===== src/rtl/reg_cmd_ctrl_if.sv =====
// ---------------------------------------------------------------------------
// reg_cmd_ctrl_if
//
// Purpose:
//   Bundles every non-clock signal of the byte command controller: the serial
//   receive byte stream, the serial transmit handshake, the register-file
//   strobes/address/data and the status flags.
//
// Signals:
//   RX_Data   [7:0]            received byte
//   RX_Valid                   one-cycle pulse qualifying RX_Data
//   TX_Data   [7:0]            byte to transmit
//   TX_Valid                   TX_Data valid, held until accepted
//   TX_Ready                   transmitter accepts when TX_Valid && TX_Ready
//   WrEn                       register-file write strobe
//   RdEn                       register-file read strobe
//   Address   [ADDR_WIDTH-1:0] register-file address
//   WrData    [15:0]           register-file write data
//   RdData    [15:0]           register-file read data, one cycle after RdEn
//   Busy                       controller not idle
//   Frame_Err                  one-cycle pulse on a dropped byte or frame
//
// Modports:
//   master - the controller (drives TX, strobes, address, data, status)
//   slave  - the surrounding serial path and register file
// ---------------------------------------------------------------------------
interface reg_cmd_ctrl_if #(
    parameter int ADDR_WIDTH = 3
);
    logic [7:0]            RX_Data;
    logic                  RX_Valid;
    logic [7:0]            TX_Data;
    logic                  TX_Valid;
    logic                  TX_Ready;
    logic                  WrEn;
    logic                  RdEn;
    logic [ADDR_WIDTH-1:0] Address;
    logic [15:0]           WrData;
    logic [15:0]           RdData;
    logic                  Busy;
    logic                  Frame_Err;

    // Controller side
    modport master (
        input  RX_Data,
        input  RX_Valid,
        input  TX_Ready,
        input  RdData,
        output TX_Data,
        output TX_Valid,
        output WrEn,
        output RdEn,
        output Address,
        output WrData,
        output Busy,
        output Frame_Err
    );

    // Serial path and register-file side
    modport slave (
        output RX_Data,
        output RX_Valid,
        output TX_Ready,
        output RdData,
        input  TX_Data,
        input  TX_Valid,
        input  WrEn,
        input  RdEn,
        input  Address,
        input  WrData,
        input  Busy,
        input  Frame_Err
    );
endinterface


===== src/rtl/reg_cmd_ctrl.sv =====
// ---------------------------------------------------------------------------
// reg_cmd_ctrl
//
// Purpose:
//   Byte-oriented command controller in front of a 16-bit, 8-entry register
//   file. Parses command frames from the serial receive path and turns them
//   into single-cycle register-file write or read strobes. Read data is
//   returned to the serial transmit path as two bytes, high byte first.
//
//   Write frame : WR_CMD, addr, data_hi, data_lo
//   Read frame  : RD_CMD, addr        -> response RdData[15:8], RdData[7:0]
//
// Parameters:
//   ADDR_WIDTH  register-file address width; upper address-byte bits must be 0
//   WR_CMD      opcode byte starting a write frame
//   RD_CMD      opcode byte starting a read frame
//
// Ports:
//   CLK  system clock, rising edge
//   RST  asynchronous, active-high reset
//   bus  reg_cmd_ctrl_if.master (RX bytes, TX handshake, register-file
//        strobes/address/data, Busy, Frame_Err)
// ---------------------------------------------------------------------------
module reg_cmd_ctrl #(
    parameter int         ADDR_WIDTH = 3,
    parameter logic [7:0] WR_CMD     = 8'hAA,
    parameter logic [7:0] RD_CMD     = 8'hBB
) (
    input  logic           CLK,
    input  logic           RST,
    reg_cmd_ctrl_if.master bus
);

    typedef enum logic [3:0] {
        IDLE,
        WR_ADDR,
        WR_DHI,
        WR_DLO,
        WR_EXEC,
        RD_ADDR,
        RD_EXEC,
        RD_WAIT,
        TX_HI,
        TX_LO
    } state_t;

    state_t state_q;
    state_t state_d;

    // Datapath registers
    logic [ADDR_WIDTH-1:0] address_q;
    logic [15:0]           wrData_q;
    logic [15:0]           held_q;
    logic                  busy_q;
    logic                  frameErr_q;

    // Decoded controls from the output process
    logic       frameErr_d;
    logic       loadAddr;
    logic       loadHi;
    logic       loadLo;
    logic       loadHeld;
    logic       wrEn;
    logic       rdEn;
    logic       txValid;
    logic [7:0] txData;

    // An address byte is legal only when the bits above the register-file
    // address width are all zero.
    logic addrOk;
    assign addrOk = (bus.RX_Data[7:ADDR_WIDTH] == '0);

    // State register. Reset abandons any frame in progress immediately.
    always_ff @(posedge CLK or posedge RST) begin
        if (RST) begin
            state_q <= IDLE;
        end else begin
            state_q <= state_d;
        end
    end

    // Next-state logic: byte-driven frame parsing, fixed single-cycle execute
    // states, and the two-byte transmit handshake.
    always_comb begin
        state_d = state_q;
        case (state_q)
            IDLE: begin
                if (bus.RX_Valid) begin
                    if (bus.RX_Data == WR_CMD) begin
                        state_d = WR_ADDR;
                    end else if (bus.RX_Data == RD_CMD) begin
                        state_d = RD_ADDR;
                    end
                end
            end
            WR_ADDR: begin
                if (bus.RX_Valid) begin
                    state_d = addrOk ? WR_DHI : IDLE;
                end
            end
            WR_DHI: begin
                if (bus.RX_Valid) begin
                    state_d = WR_DLO;
                end
            end
            WR_DLO: begin
                if (bus.RX_Valid) begin
                    state_d = WR_EXEC;
                end
            end
            WR_EXEC: state_d = IDLE;
            RD_ADDR: begin
                if (bus.RX_Valid) begin
                    state_d = addrOk ? RD_EXEC : IDLE;
                end
            end
            RD_EXEC: state_d = RD_WAIT;
            RD_WAIT: state_d = TX_HI;
            TX_HI: begin
                if (bus.TX_Ready) begin
                    state_d = TX_LO;
                end
            end
            TX_LO: begin
                if (bus.TX_Ready) begin
                    state_d = IDLE;
                end
            end
            default: state_d = IDLE;
        endcase
    end

    // Output/control decode. Strobes and TX signals come straight from the
    // state register so they are stable for the whole cycle. Bytes arriving
    // in a state that cannot consume them are flagged as errors.
    always_comb begin
        frameErr_d = 1'b0;
        loadAddr   = 1'b0;
        loadHi     = 1'b0;
        loadLo     = 1'b0;
        loadHeld   = 1'b0;
        wrEn       = 1'b0;
        rdEn       = 1'b0;
        txValid    = 1'b0;
        txData     = 8'h00;
        case (state_q)
            IDLE: begin
                frameErr_d = bus.RX_Valid &&
                             (bus.RX_Data != WR_CMD) && (bus.RX_Data != RD_CMD);
            end
            WR_ADDR, RD_ADDR: begin
                loadAddr   = bus.RX_Valid && addrOk;
                frameErr_d = bus.RX_Valid && !addrOk;
            end
            WR_DHI: loadHi = bus.RX_Valid;
            WR_DLO: loadLo = bus.RX_Valid;
            WR_EXEC: begin
                wrEn       = 1'b1;
                frameErr_d = bus.RX_Valid;
            end
            RD_EXEC: begin
                rdEn       = 1'b1;
                frameErr_d = bus.RX_Valid;
            end
            RD_WAIT: begin
                loadHeld   = 1'b1;
                frameErr_d = bus.RX_Valid;
            end
            TX_HI: begin
                txValid    = 1'b1;
                txData     = held_q[15:8];
                frameErr_d = bus.RX_Valid;
            end
            TX_LO: begin
                txValid    = 1'b1;
                txData     = held_q[7:0];
                frameErr_d = bus.RX_Valid;
            end
            default: ;
        endcase
    end

    // Datapath and status registers. Address and write data hold their value
    // until the next frame overwrites them. Busy tracks the upcoming state so
    // it lines up with the state register.
    always_ff @(posedge CLK or posedge RST) begin
        if (RST) begin
            address_q  <= '0;
            wrData_q   <= 16'h0000;
            held_q     <= 16'h0000;
            busy_q     <= 1'b0;
            frameErr_q <= 1'b0;
        end else begin
            if (loadAddr) begin
                address_q <= bus.RX_Data[ADDR_WIDTH-1:0];
            end
            if (loadHi) begin
                wrData_q[15:8] <= bus.RX_Data;
            end
            if (loadLo) begin
                wrData_q[7:0] <= bus.RX_Data;
            end
            if (loadHeld) begin
                held_q <= bus.RdData;
            end
            busy_q     <= (state_d != IDLE);
            frameErr_q <= frameErr_d;
        end
    end

    assign bus.WrEn      = wrEn;
    assign bus.RdEn      = rdEn;
    assign bus.TX_Valid  = txValid;
    assign bus.TX_Data   = txData;
    assign bus.Address   = address_q;
    assign bus.WrData    = wrData_q;
    assign bus.Busy      = busy_q;
    assign bus.Frame_Err = frameErr_q;

endmodule


===== src/flat_wrapper.sv =====
// flat-port wrapper written by rule: the top's interface ports become plain ports
module reg_cmd_ctrl_flat 
#(
    parameter int         ADDR_WIDTH = 3,
    parameter logic [7:0] WR_CMD     = 8'hAA,
    parameter logic [7:0] RD_CMD     = 8'hBB
)
  (CLK, RST, bus_RX_Data, bus_RX_Valid, bus_TX_Ready, bus_RdData, bus_TX_Data, bus_TX_Valid, bus_WrEn, bus_RdEn, bus_Address, bus_WrData, bus_Busy, bus_Frame_Err);
  reg_cmd_ctrl_if #(.ADDR_WIDTH(ADDR_WIDTH)) bus_i ();
  input  logic CLK;
  input  logic RST;
  input wire logic [$bits(bus_i.RX_Data)-1:0] bus_RX_Data;
  input wire logic [$bits(bus_i.RX_Valid)-1:0] bus_RX_Valid;
  input wire logic [$bits(bus_i.TX_Ready)-1:0] bus_TX_Ready;
  input wire logic [$bits(bus_i.RdData)-1:0] bus_RdData;
  output wire logic [$bits(bus_i.TX_Data)-1:0] bus_TX_Data;
  output wire logic [$bits(bus_i.TX_Valid)-1:0] bus_TX_Valid;
  output wire logic [$bits(bus_i.WrEn)-1:0] bus_WrEn;
  output wire logic [$bits(bus_i.RdEn)-1:0] bus_RdEn;
  output wire logic [$bits(bus_i.Address)-1:0] bus_Address;
  output wire logic [$bits(bus_i.WrData)-1:0] bus_WrData;
  output wire logic [$bits(bus_i.Busy)-1:0] bus_Busy;
  output wire logic [$bits(bus_i.Frame_Err)-1:0] bus_Frame_Err;
  assign bus_i.RX_Data = bus_RX_Data;
  assign bus_i.RX_Valid = bus_RX_Valid;
  assign bus_i.TX_Ready = bus_TX_Ready;
  assign bus_i.RdData = bus_RdData;
  assign bus_TX_Data = bus_i.TX_Data;
  assign bus_TX_Valid = bus_i.TX_Valid;
  assign bus_WrEn = bus_i.WrEn;
  assign bus_RdEn = bus_i.RdEn;
  assign bus_Address = bus_i.Address;
  assign bus_WrData = bus_i.WrData;
  assign bus_Busy = bus_i.Busy;
  assign bus_Frame_Err = bus_i.Frame_Err;
  reg_cmd_ctrl #(.ADDR_WIDTH(ADDR_WIDTH), .WR_CMD(WR_CMD), .RD_CMD(RD_CMD)) u_core (.CLK(CLK), .RST(RST), .bus(bus_i));
endmodule

===== config.mk =====
export PLATFORM = ihp-sg13g2
export DESIGN_NAME = reg_cmd_ctrl_flat
export DESIGN_NICKNAME = d
export VERILOG_FILES = /design/src/rtl/reg_cmd_ctrl_if.sv /design/src/rtl/reg_cmd_ctrl.sv /design/src/flat_wrapper.sv
export SDC_FILE = /design/constraint.sdc
export NUM_CORES = 1
export LEC_CHECK = 0
export BUFFER_PORTS_ARGS = -buffer_cell sg13g2_buf_2
export CAP_MARGIN = 20
export CORE_MARGIN = 18
export CORE_UTILIZATION = 52
export DETAILED_ROUTE_END_ITERATION = 12
export PLACE_DENSITY = 0.81
export SYNTH_ARGS = -nofsm -noshare
export SYNTH_HDL_FRONTEND = slang
export SYNTH_SLANG_ARGS = --single-unit

===== constraint.sdc =====
create_clock -name CLK -period 1.9 [get_ports CLK]
set_clock_uncertainty 0.2 [all_clocks]
set_input_delay 0.38 -clock CLK [delete_from_list [all_inputs] [get_ports CLK]]
set_output_delay 0.38 -clock CLK [all_outputs]
set_load 0.01 [all_outputs]

==> metrics.md, run 1 <==
| Metric | Value |
|---|---|
| Status | finished, final reports clean |
| Fin area | 4190 um2 |
| Initial Util | 54.2% |
| Crit start category | flop |
| Hold buffers post-CTS | 0 |
| Pins over their fanout limit | 0 |
| Largest net degree at the start of global routing | 9 |
| Max_cap viols | 0 |
| DRC violations left | 0 |
| Via count | 1418 |
| Placer congestion estimate | roughly 0.56 |
| Total CTS buffers | 9 |
| Vias in the first global route | 1526 |
| R2R Path End | u_core.bus.WrData[11]$_DFFE_PP0P_ |
| Detailed-router iteration count before antenna repair | 4 |
| Detailed placement HPWL | 5120 um |
| DIE HEIGHT | between 100 and 150 um |
| Leakage | approximately 170 nW |
| Mapped Avg Cell Area | approximately 21 um2 |
| Total Power | around 1.6 mW |
| Core box area | 6520 um2 |
| Worst hold start | u_core.held_q[6]$_DFFE_PP0P_ |
| RSZ-0062 raised after global routing | false |
| Fin crit share | roughly 90% |
| Area of placed instances | 4020 um2 |
| Post-route ant nets | 0 |
| Fmax | roughly 0.6 GHz |
| Final WS setup | ~0.23 ns |
| Post-synthesis cell area | 3530 um2 |
| Setup TNS | 0 ns |
| Post-Place Worst Slack | around 0.33 ns |
| Wire length per cell | roughly 26 um |
| Post-layout util | 64.3% |
| Cts repair resizes | 0 |
| Post-CTS Setup Bufs | 0 |
| Worst VDD drop | 4210 uV |
| Setup violators final | 0 |
| Layout cell share with drive strength beyond 1 | between 30% and 40% |
| Crit Path Category | flop to primary output |
| Synthesis Warnings | 1 |
| Root Driver | buf_4 |
| Vias/cell | 5.76 |
| FF-to-FF path depth | 3 |
| CP arrival | approximately 1.1 ns |
| Commonest non-fill, non-tap cell in the layout | buf_2 |
| Worst-path clk slew | roughly 0.040 ns |
| Max clock buf depth | 2 |
| Critical Path End Type | primary output |
| Synth-to-layout area growth | 18.6% |
| Initial antenna violation count | 0 |
| Post-synthesis cell type count | 29 |
| Die W | roughly 120 um |
| CTS tree | done |
| Final Hold Vio Count | 0 |
| DR iter-0 viols | 41 |
| GR Util All Layers | 6.64% |
| Worst hold path stage count | 1 |
| Number of rows in the core area | 21 |
| First-pass GRT wire length | ~10000 um |
| Final Non-Filler Cells | 246 |
| Critical Path Fanout Max | 8 |
| Sequential share of the synthesized area | 56.8% |
| Hold endpoint | u_core.held_q[6]$_DFFE_PP0P_ |
| ANT cells | 0 |
| Worst hold path type | flop to flop |
| Post-layout minimum cycle time | approximately 1.7 ns |
| Critical path, cell by cell | inv_1 -> nand3_1 -> buf_1 -> nor2_1 -> buf_2 |
| Pwr Density | around 390 nW/um2 |
| Total Routed Length | 6430 um |
| CP max-delay cell | dfrbpq_1 |
| CTS Sinks | roughly 40 |
| Most frequent cells in the layout | 59 x buf_2, 41 x dfrbpq_1, 33 x mux2_1 |
| Required time of the critical path | roughly 1.3 ns |
| Post-Syn Nets | just under 200 |
| Gate Count Post-Synth | between 150 and 200 |
| Slowest stage delay, CP | around 0.24 ns |
| Actual slew at the worst max-slew pin | ~0.60 ns |
| Hold Worst Slack | around 0.12 ns |
| Top_reg_cell synth | dfrbpq_1 |
| Buffers on Ports | just under 60 |
| GR Overflow Total | 0 |
| Tap cells | 0 |
| NumNets Final | around 270 |
| Die area | approximately 14000 um2 |
| R2r setup slk | approximately 0.38 ns |
| IO Pins | 60 |
| Max Slew Vio Count | 0 |
| Placed cells | 230 |
| CTS H-tree depth | 3 |
| Synth Register Bits | 41 |
| Relative slew slack | between 70% and 80% |
| Clk Latency, worst-skew pair | 0.22 ns |
| RR Startpoint | u_core.state_q[2]$_DFF_PP0_ |
## worst max-delay path: cells and delay by family, from the launching register on
family | cells | cell delay [ns]
buffers and inverters | 3 | 0.38
AND/OR/NAND/NOR | 2 | 0.24
flip-flops | 1 | 0.24
## flip-flops by register name, summed over array words and instances, names as in the netlist
name	count
u_core.bus.WrData	16
u_core.held_q	16
u_core.state_q	4
u_core.bus.Address	3
u_core.bus.Busy	1
u_core.bus.Frame_Err	1
## how the worst max path moves through the flow
stage                                            from                                end  cells past startpoint
final                     u_core.state_q[2]$_DFF_PP0_                     bus_TX_Data[6]                      5
after global routing      u_core.state_q[2]$_DFF_PP0_                     bus_TX_Data[6]                      5
after CTS                 u_core.state_q[2]$_DFF_PP0_                     bus_TX_Data[2]                      5
after detailed placement               bus_RX_Data[3]  u_core.bus.Address[1]$_DFFE_PP0P_                      6
after global placement                 bus_RX_Data[3]  u_core.bus.Address[0]$_DFFE_PP0P_                      6
after floorplan                                   RST  u_core.bus.Address[0]$_DFFE_PP0P_                      1
## kinds of logic (layout without fill, tap and decap cells)
kind of cell	Yosys count	count (layout)	share of synthesized area, %
AOI/OAI and AO/OA	18	18	5.18
buffers and inverters	16	96	5.29
xor gates and xnor gates	2	2	0.821
and+or+nand+nor	54	54	13.8
muxes	35	35	18.1
DFF	41	41	56.8
## metal layers
metal	wire [um]	share of wire, %	track usage (%)	up-vias
Metal5	0	0	0	-
Metal4	37	0.58	0	0
Metal3	3050	47	11.0	14
Metal2	3340	52	16.2	640
Metal1	-	-	-	764
## cell type report
cell class / instances / area (um2)
clock buffer: 9 / 131
clock inverter: 7 / 38.1
fill: 324 / 2320
inverter: 7 / 38.1
multi-input combinational: 109 / 1340
sequential: 41 / 2010
timing repair buffer: 73 / 637
## where the power goes
group | internal (mW) | switching, mW
Clock | 0.185 | 0.200
Combinational | 0.0364 | 0.0388
Sequential | 1.18 | 0.00517
Total | 1.41 | 0.244
## cells in the mapped netlist (all sizes together) (3+ instances only)
cell	n	area share (%)
nor4	3	1.2
or2	5	1.3
and2	8	2.1
nand2	7	1.4
dfrbpq	41	57
o21ai	3	0.77
a21oi	10	2.6
buf	9	4.2
nand3	6	1.5
mux2	35	18
nor2b	4	1.1
inv	7	1.1
nor2	16	3.4
Power figures use the tool's default switching activity.
==> run 2: changes to the inputs <==
CORE_UTILIZATION = 30   (was 52)
PLACE_DENSITY = not set   (was 0.81)
==> run 2 against run 1 <==
Effect of this change:
- power up 0.24%
- utilization fell by 27 points
- combinational power up 1%
- routed wire length increased by 8.7%
- first-iteration DRC count up 93%
- fmax increased by 2.2%
- clock-buffer cell count stayed put
- critical path depth stayed put
- global-route usage decreased by 1.9 points
- cell area is 0.52% higher
- flip-flop and latch count unchanged
- sequential power hardly changed
- critical endpoint is now bus_TX_Data[0]
- largest power group unchanged
==> metrics.md, run 2 (same netlist as run 1, synthesis figures left out) <==
| Metric | Value |
|---|---|
| Status | finished, final reports clean |
| Vias in the first global route | 1572 (+3.0%) |
| Die W | 145 um (+22%) |
| Fmax | 0.613 GHz (+2.2%) |
| Cts repair resizes | 0 (unchanged) |
| Relative slew slack | 75.7% (-0.20 points) |
| Post-Place Worst Slack | 0.273 ns (-0.0571 ns) |
| R2R Path End | u_core.bus.WrData[11]$_DFFE_PP0P_ |
| Fin crit share | 85.9% (-1.9 points) |
| Worst hold start | u_core.bus.Address[2]$_DFFE_PP0P_ |
| Buffers on Ports | 59 (unchanged) |
| Placer congestion estimate | 0.504 (-9.5%) |
| Worst hold path type | flop to flop |
| ANT cells | 0 (unchanged) |
| Required time of the critical path | 1.32 ns (about the same) |
| RSZ-0062 raised after global routing | false |
| Total Routed Length | 6990 um (+8.7%) |
| Final Hold Vio Count | 0 (unchanged) |
| Total CTS buffers | 9 (unchanged) |
| DIE HEIGHT | 145 um (+22%) |
| RR Startpoint | u_core.state_q[2]$_DFF_PP0_ |
| Setup TNS | 0 ns (unchanged) |
| Worst-path clk slew | 0.05 ns (about the same) |
| Number of rows in the core area | 28 (+33%) |
| CTS Sinks | 41 (unchanged) |
| Most frequent cells in the layout | 59 x buf_2, 41 x dfrbpq_1, 33 x mux2_1 |
| DRC violations left | 0 (unchanged) |
| Crit Path Category | flop to primary output |
| R2r setup slk | 0.38 ns (about the same) |
| Critical Path End Type | primary output |
| Synth-to-layout area growth | 19.2% |
| Hold Worst Slack | 0.119 ns (-0.000383 ns) |
| Final WS setup | 0.267 ns (+0.0365 ns) |
| Crit start category | flop |
| IO Pins | 60 (unchanged) |
| Layout cell share with drive strength beyond 1 | 29.7% (-0.36 points) |
| First-pass GRT wire length | 11000 um (+7.9%) |
| FF-to-FF path depth | 3 (unchanged) |
| Actual slew at the worst max-slew pin | 0.610 ns (+0.00505 ns) |
| CP arrival | 1.05 ns (-0.04 ns) |
| Via count | 1436 (+1.3%) |
| Initial Util | 30.9% (-23 points) |
| Max clock buf depth | 2 (unchanged) |
| Hold buffers post-CTS | 0 (unchanged) |
| Detailed-router iteration count before antenna repair | 4 (unchanged) |
| Post-route ant nets | 0 (unchanged) |
| Post-layout minimum cycle time | 1.63 ns (-0.0365 ns) |
| Worst VDD drop | 5240 uV (+25%) |
| Critical path, cell by cell | inv_1 -> buf_1 -> a21oi_1 -> nor2_1 -> buf_2 |
| Clk Latency, worst-skew pair | 0.22 ns (about the same) |
| Leakage | 469 nW (+180%) |
| Slowest stage delay, CP | 0.25 ns (about the same) |
| NumNets Final | 272 (+1.1%) |
| Critical Path Fanout Max | 8 (unchanged) |
| Initial antenna violation count | 0 (unchanged) |
| Die area | 20900 um2 (+49%) |
| Largest net degree at the start of global routing | 9 (unchanged) |
| Worst hold path stage count | 1 (unchanged) |
| Hold endpoint | u_core.bus.Address[2]$_DFFE_PP0P_ |
| Wire length per cell | 28.1 um (+7.4%) |
| CP max-delay cell | dfrbpq_1 |
| CTS tree | done |
| GR Overflow Total | 0 (unchanged) |
| Total Power | 1.65 mW (+0.24%) |
| Max_cap viols | 0 (unchanged) |
| Vias/cell | 5.77 (about the same) |
| Pwr Density | 392 nW/um2 (-0.28%) |
| Commonest non-fill, non-tap cell in the layout | buf_2 |
| GR Util All Layers | 4.74% (-1.9 points) |
| CTS H-tree depth | 3 (unchanged) |
| Pins over their fanout limit | 0 (unchanged) |
| Setup violators final | 0 (unchanged) |
| Post-CTS Setup Bufs | 0 (unchanged) |
| DR iter-0 viols | 79 (+93%) |
| Detailed placement HPWL | 5570 um (+8.9%) |
| Root Driver | buf_4 |
| Tap cells | 0 (unchanged) |
| Max Slew Vio Count | 0 (unchanged) |
| Core box area | 11400 um2 (+75%) |
[run 2: changes by cell type in the layout (fill, tap and decap cells not counted), sizes merged]
cell,delta
buf,+3
[run 2: per-layer routing]
metal / global-route usage [%] / routed length, um / vias up
Metal1: - / - / 770
Metal2: 11.2 / 3510 / 643
Metal3: 8.10 / 3390 / 23
Metal4: 0 / 93 / 0
Metal5: 0 / 0 / -
[run 2: worst max-delay path, delay by kind of cell (launching register included)]
| kind | cells | cell delay [ns] |
|---|---|---|
| AND/OR/NAND/NOR | 1 | 0.07 |
| flip-flops | 1 | 0.25 |
| buffers and inverters | 3 | 0.41 |
| AO/OA/AOI/OAI | 1 | 0.11 |
[run 2: how the worst max path moves through the flow]
stage	from	endpoint
2_1_floorplan	RST	u_core.bus.Address[0]$_DFFE_PP0P_
3_3_place_gp	bus_RX_Data[3]	u_core.bus.Address[0]$_DFFE_PP0P_
3_5_place_dp	bus_RX_Data[3]	u_core.bus.Address[2]$_DFFE_PP0P_
4_1_cts	u_core.state_q[2]$_DFF_PP0_	bus_TX_Data[2]
5_1_grt	u_core.state_q[0]$_DFF_PP0_	bus_TX_Data[2]
6_report	u_core.state_q[0]$_DFF_PP0_	bus_TX_Data[0]
[run 2: final cells by class]
| cell class | count | area (um2) |
|---|---|---|
| Fill cell | 735 | 7220 |
| Sequential cell | 41 | 2010 |
| Multi-Input combinational cell | 109 | 1340 |
| Timing Repair Buffer | 76 | 659 |
| Clock buffer | 9 | 131 |
| Clock inverter | 7 | 38.1 |
| Inverter | 7 | 38.1 |
[run 2: metrics by stage]
stage,std cells,instance area [um2],util (%)
2_1_floorplan,166,3530,-
3_3_place_gp,232,4040,35.3
5_1_grt,249,4210,36.9
3_5_place_dp,232,4040,35.3
4_1_cts,248,4210,36.8
6_report,249,4210,36.9
[run 2: power by group]
| group | switching, mW | internal (mW) |
|---|---|---|
| clock | 0.202 | 0.185 |
| sequential | 0.00568 | 1.18 |
| combinational | 0.0392 | 0.0369 |
| total | 0.247 | 1.41 |
==> run 3: changes to the inputs <==
CORE_MARGIN = not set   (was 18)
CTS_BUF_LIST = sg13g2_buf_2 sg13g2_buf_4 sg13g2_buf_8   (was not set)
==> run 3 against run 2 <==
Effect of this change:
- sequential power about the same
- clock power about the same
- setup slack better by 0.015 ns
- non-clock buffer count unchanged
- largest power group unchanged
- first-iteration DRC count down 11%
- via count down 2.1%
- cell count unchanged
- flip-flop and latch count unchanged
- global-route usage up 0.058 points
- critical path depth unchanged
==> metrics.md, run 3 (same netlist as run 1, synthesis figures left out) <==
| Metric | Value |
|---|---|
| Die W | 144 um (-0.69%) |
| Int Power | 1.41 mW (about the same) |
| Critical path, cell by cell | inv_1 -> nand3_1 -> buf_2 -> nor2_1 -> buf_2 |
| Wire length per cell | 27.4 um (-2.5%) |
| Buffers on Ports | 59 (unchanged) |
| Crit Path Category | flop to primary output |
| CP arrival | 1.04 ns (about the same) |
| Fill cell count | 748 (+1.8%) |
| Worst hold path type | flop to flop |
| Critical Path Fanout Max | 8 (unchanged) |
| Die area | 20600 um2 (-1.4%) |
| Net Sw Frac | 14.8% (-0.092 points) |
| Status | finished, final reports clean |
| Routed length on Metal4 | 30 um (-68%) |
| First-pass GRT wire length | 10600 um (-3.5%) |
| Max clock buf depth | 2 (unchanged) |
| Combinational share of power | 4.6% (about the same) |
| Total Power | 1.65 mW (about the same) |
| Crit start category | flop |
| Wl on Metal2 | 3620 um (+3.3%) |
| CTS tree | done |
| NumNets Final | 272 (unchanged) |
| Relative slew slack | 77.9% (+2.3 points) |
| Fin crit share | 85.2% (-0.77 points) |
| Pwr Density | 392 nW/um2 (-0.21%) |
| Max Slew Vio Count | 0 (unchanged) |
| Flop pwr share | 72.0% (about the same) |
| Post-layout minimum cycle time | 1.62 ns (-0.0146 ns) |
| CP max-delay cell | dfrbpq_1 |
| GR Util All Layers | 4.80% (+0.058 points) |
| Worst VDD drop | 9060 uV (+73%) |
| Leakage | 466 nW (-0.63%) |
| Final Hold Vio Count | 0 (unchanged) |
| GR Overflow Total | 0 (unchanged) |
| Synth-to-layout area growth | 19.4% |
| Setup violators final | 0 (unchanged) |
| Post-route ant nets | 0 (unchanged) |
| Most frequent cells in the layout | 62 x buf_2, 41 x dfrbpq_1, 33 x mux2_1 |
| ANT cells | 0 (unchanged) |
| Pins over their fanout limit | 0 (unchanged) |
| Vias in the first global route | 1611 (+2.5%) |
| Layout cell share with drive strength beyond 1 | 30.9% (+1.2 points) |
| DIE HEIGHT | 144 um (-0.69%) |
| Placer congestion estimate | 0.504 (+0.12%) |
| Buf/Inv on CP | 3 (unchanged) |
| Clk Latency, worst-skew pair | 0.23 ns (about the same) |
| DR iter-0 viols | 70 (-11%) |
| Max_cap viols | 0 (unchanged) |
| Number of rows in the core area | 28 (unchanged) |
| Worst-path clk slew | 0.04 ns (about the same) |
| IO Pins | 60 (unchanged) |
| Total Routed Length | 6810 um (-2.5%) |
| Most numerous cell on the critical path | buf_2 |
| Total CTS buffers | 9 (unchanged) |
| Largest net degree at the start of global routing | 9 (unchanged) |
| Post-CTS Setup Bufs | 0 (unchanged) |
| Commonest non-fill, non-tap cell in the layout | buf_2 |
| Hold buffers post-CTS | 0 (unchanged) |
| Detailed placement HPWL | 5410 um (-3.0%) |
| Actual slew at the worst max-slew pin | 0.553 ns (-0.0567 ns) |
| Cts repair resizes | 0 (unchanged) |
| Setup TNS | 0 ns (unchanged) |
| Initial Util | 30.9% (unchanged) |
| Root Driver | buf_4 |
| Tap cells | 0 (unchanged) |
| Core box area | 11400 um2 (unchanged) |
| DRC violations left | 0 (unchanged) |
| Slowest stage delay, CP | 0.24 ns (about the same) |
| RSZ-0062 raised after global routing | false |
| NetSw | 0.245 mW (-0.69%) |
| Top Family by Delay on Critical Path | buffers and inverters |
| WL Metal3 | 3160 um (-6.7%) |
| CTS H-tree depth | 3 (unchanged) |
| Detailed-router iteration count before antenna repair | 4 (unchanged) |
| CTS Sinks | 41 (unchanged) |
| Clock power share | 23.4% (about the same) |
| Critical Path End Type | primary output |
| Via count | 1406 (-2.1%) |
| Fmax | 0.618 GHz (+0.90%) |
| Vias/cell | 5.65 (-2.1%) |
| Required time of the critical path | 1.32 ns (about the same) |
| Initial antenna violation count | 0 (unchanged) |
| Post-layout util | 36.9% (+0.048 points) |
[run 3: cell types whose count changed in the layout (fill, tap and decap cells not counted)]
cell / delta
buf_1: -3
buf_2: +3
[run 3: metal layers]
metal	global-route usage, %	part of all wire [%]	vias to the layer above
Metal1	-	-	772
Metal5	0	0	-
Metal4	0	0.44	0
Metal2	11.5	53	624
Metal3	8.08	46	10
[run 3: area by class of cell]
class / count / area (um2) / area share [%]
Multi-Input combinational cell: 109 / 1340 / 31.7
Inverter: 7 / 38.1 / 0.903
Sequential cell: 41 / 2010 / 47.6
Clock inverter: 7 / 38.1 / 0.903
Clock buffer: 9 / 131 / 3.10
Timing Repair Buffer: 76 / 664 / 15.7
[run 3: power groups by stage]
stage | Combinational, mW | Sequential [mW] | Clock [mW]
5_1_grt | 0.0850 | 1.19 | 0.437
2_1_floorplan | 0.0320 | 1.21 | 0
3_5_place_dp | 0.0778 | 1.20 | 0
3_3_place_gp | 0.0764 | 1.20 | 0
4_1_cts | 0.0780 | 1.19 | 0.402
6_report | 0.0767 | 1.19 | 0.386
[run 3: path summary, 6_finish.rpt]
check | start | endpoint | slack (ns) | depth (start not counted)
worst max-delay path | u_core.state_q[2]$_DFF_PP0_ | bus_TX_Data[4] | 0.28 | 5
worst min-delay path | u_core.held_q[4]$_DFFE_PP0P_ | u_core.held_q[4]$_DFFE_PP0P_ | 0.12 | 1
worst max register to register | u_core.state_q[3]$_DFF_PP0_ | u_core.bus.WrData[3]$_DFFE_PP0P_ | 0.42 | 3
worst min register to register | u_core.held_q[4]$_DFFE_PP0P_ | u_core.held_q[4]$_DFFE_PP0P_ | 0.12 | 1
max in group asynchronous | RST | u_core.held_q[11]$_DFFE_PP0P_ | 0.80 | 4
min in group asynchronous | RST | u_core.bus.WrData[11]$_DFFE_PP0P_ | 0.29 | 2
[run 3: metrics by stage]
| stage | area, um2 | setup WS [ns] | std cells | hold slack, ns |
|---|---|---|---|---|
| 6_report | 4220 | 0.282 | 249 | 0.116 |
| 2_1_floorplan | 3530 | 0.398 | 166 | 0.0979 |
| 5_1_grt | 4220 | 0.129 | 249 | 0.112 |
| 3_3_place_gp | 4040 | 0.269 | 232 | 0.108 |
| 3_5_place_dp | 4040 | 0.280 | 232 | 0.109 |
| 4_1_cts | 4210 | 0.0657 | 248 | 0.119 |
[run 3: worst reg2reg max path, stage by stage, from the launching register on]
cell and delay (ns):
dfrbpq_1 0.24, nor2_1 0.14, nand4_1 0.50, mux2_2 0.27
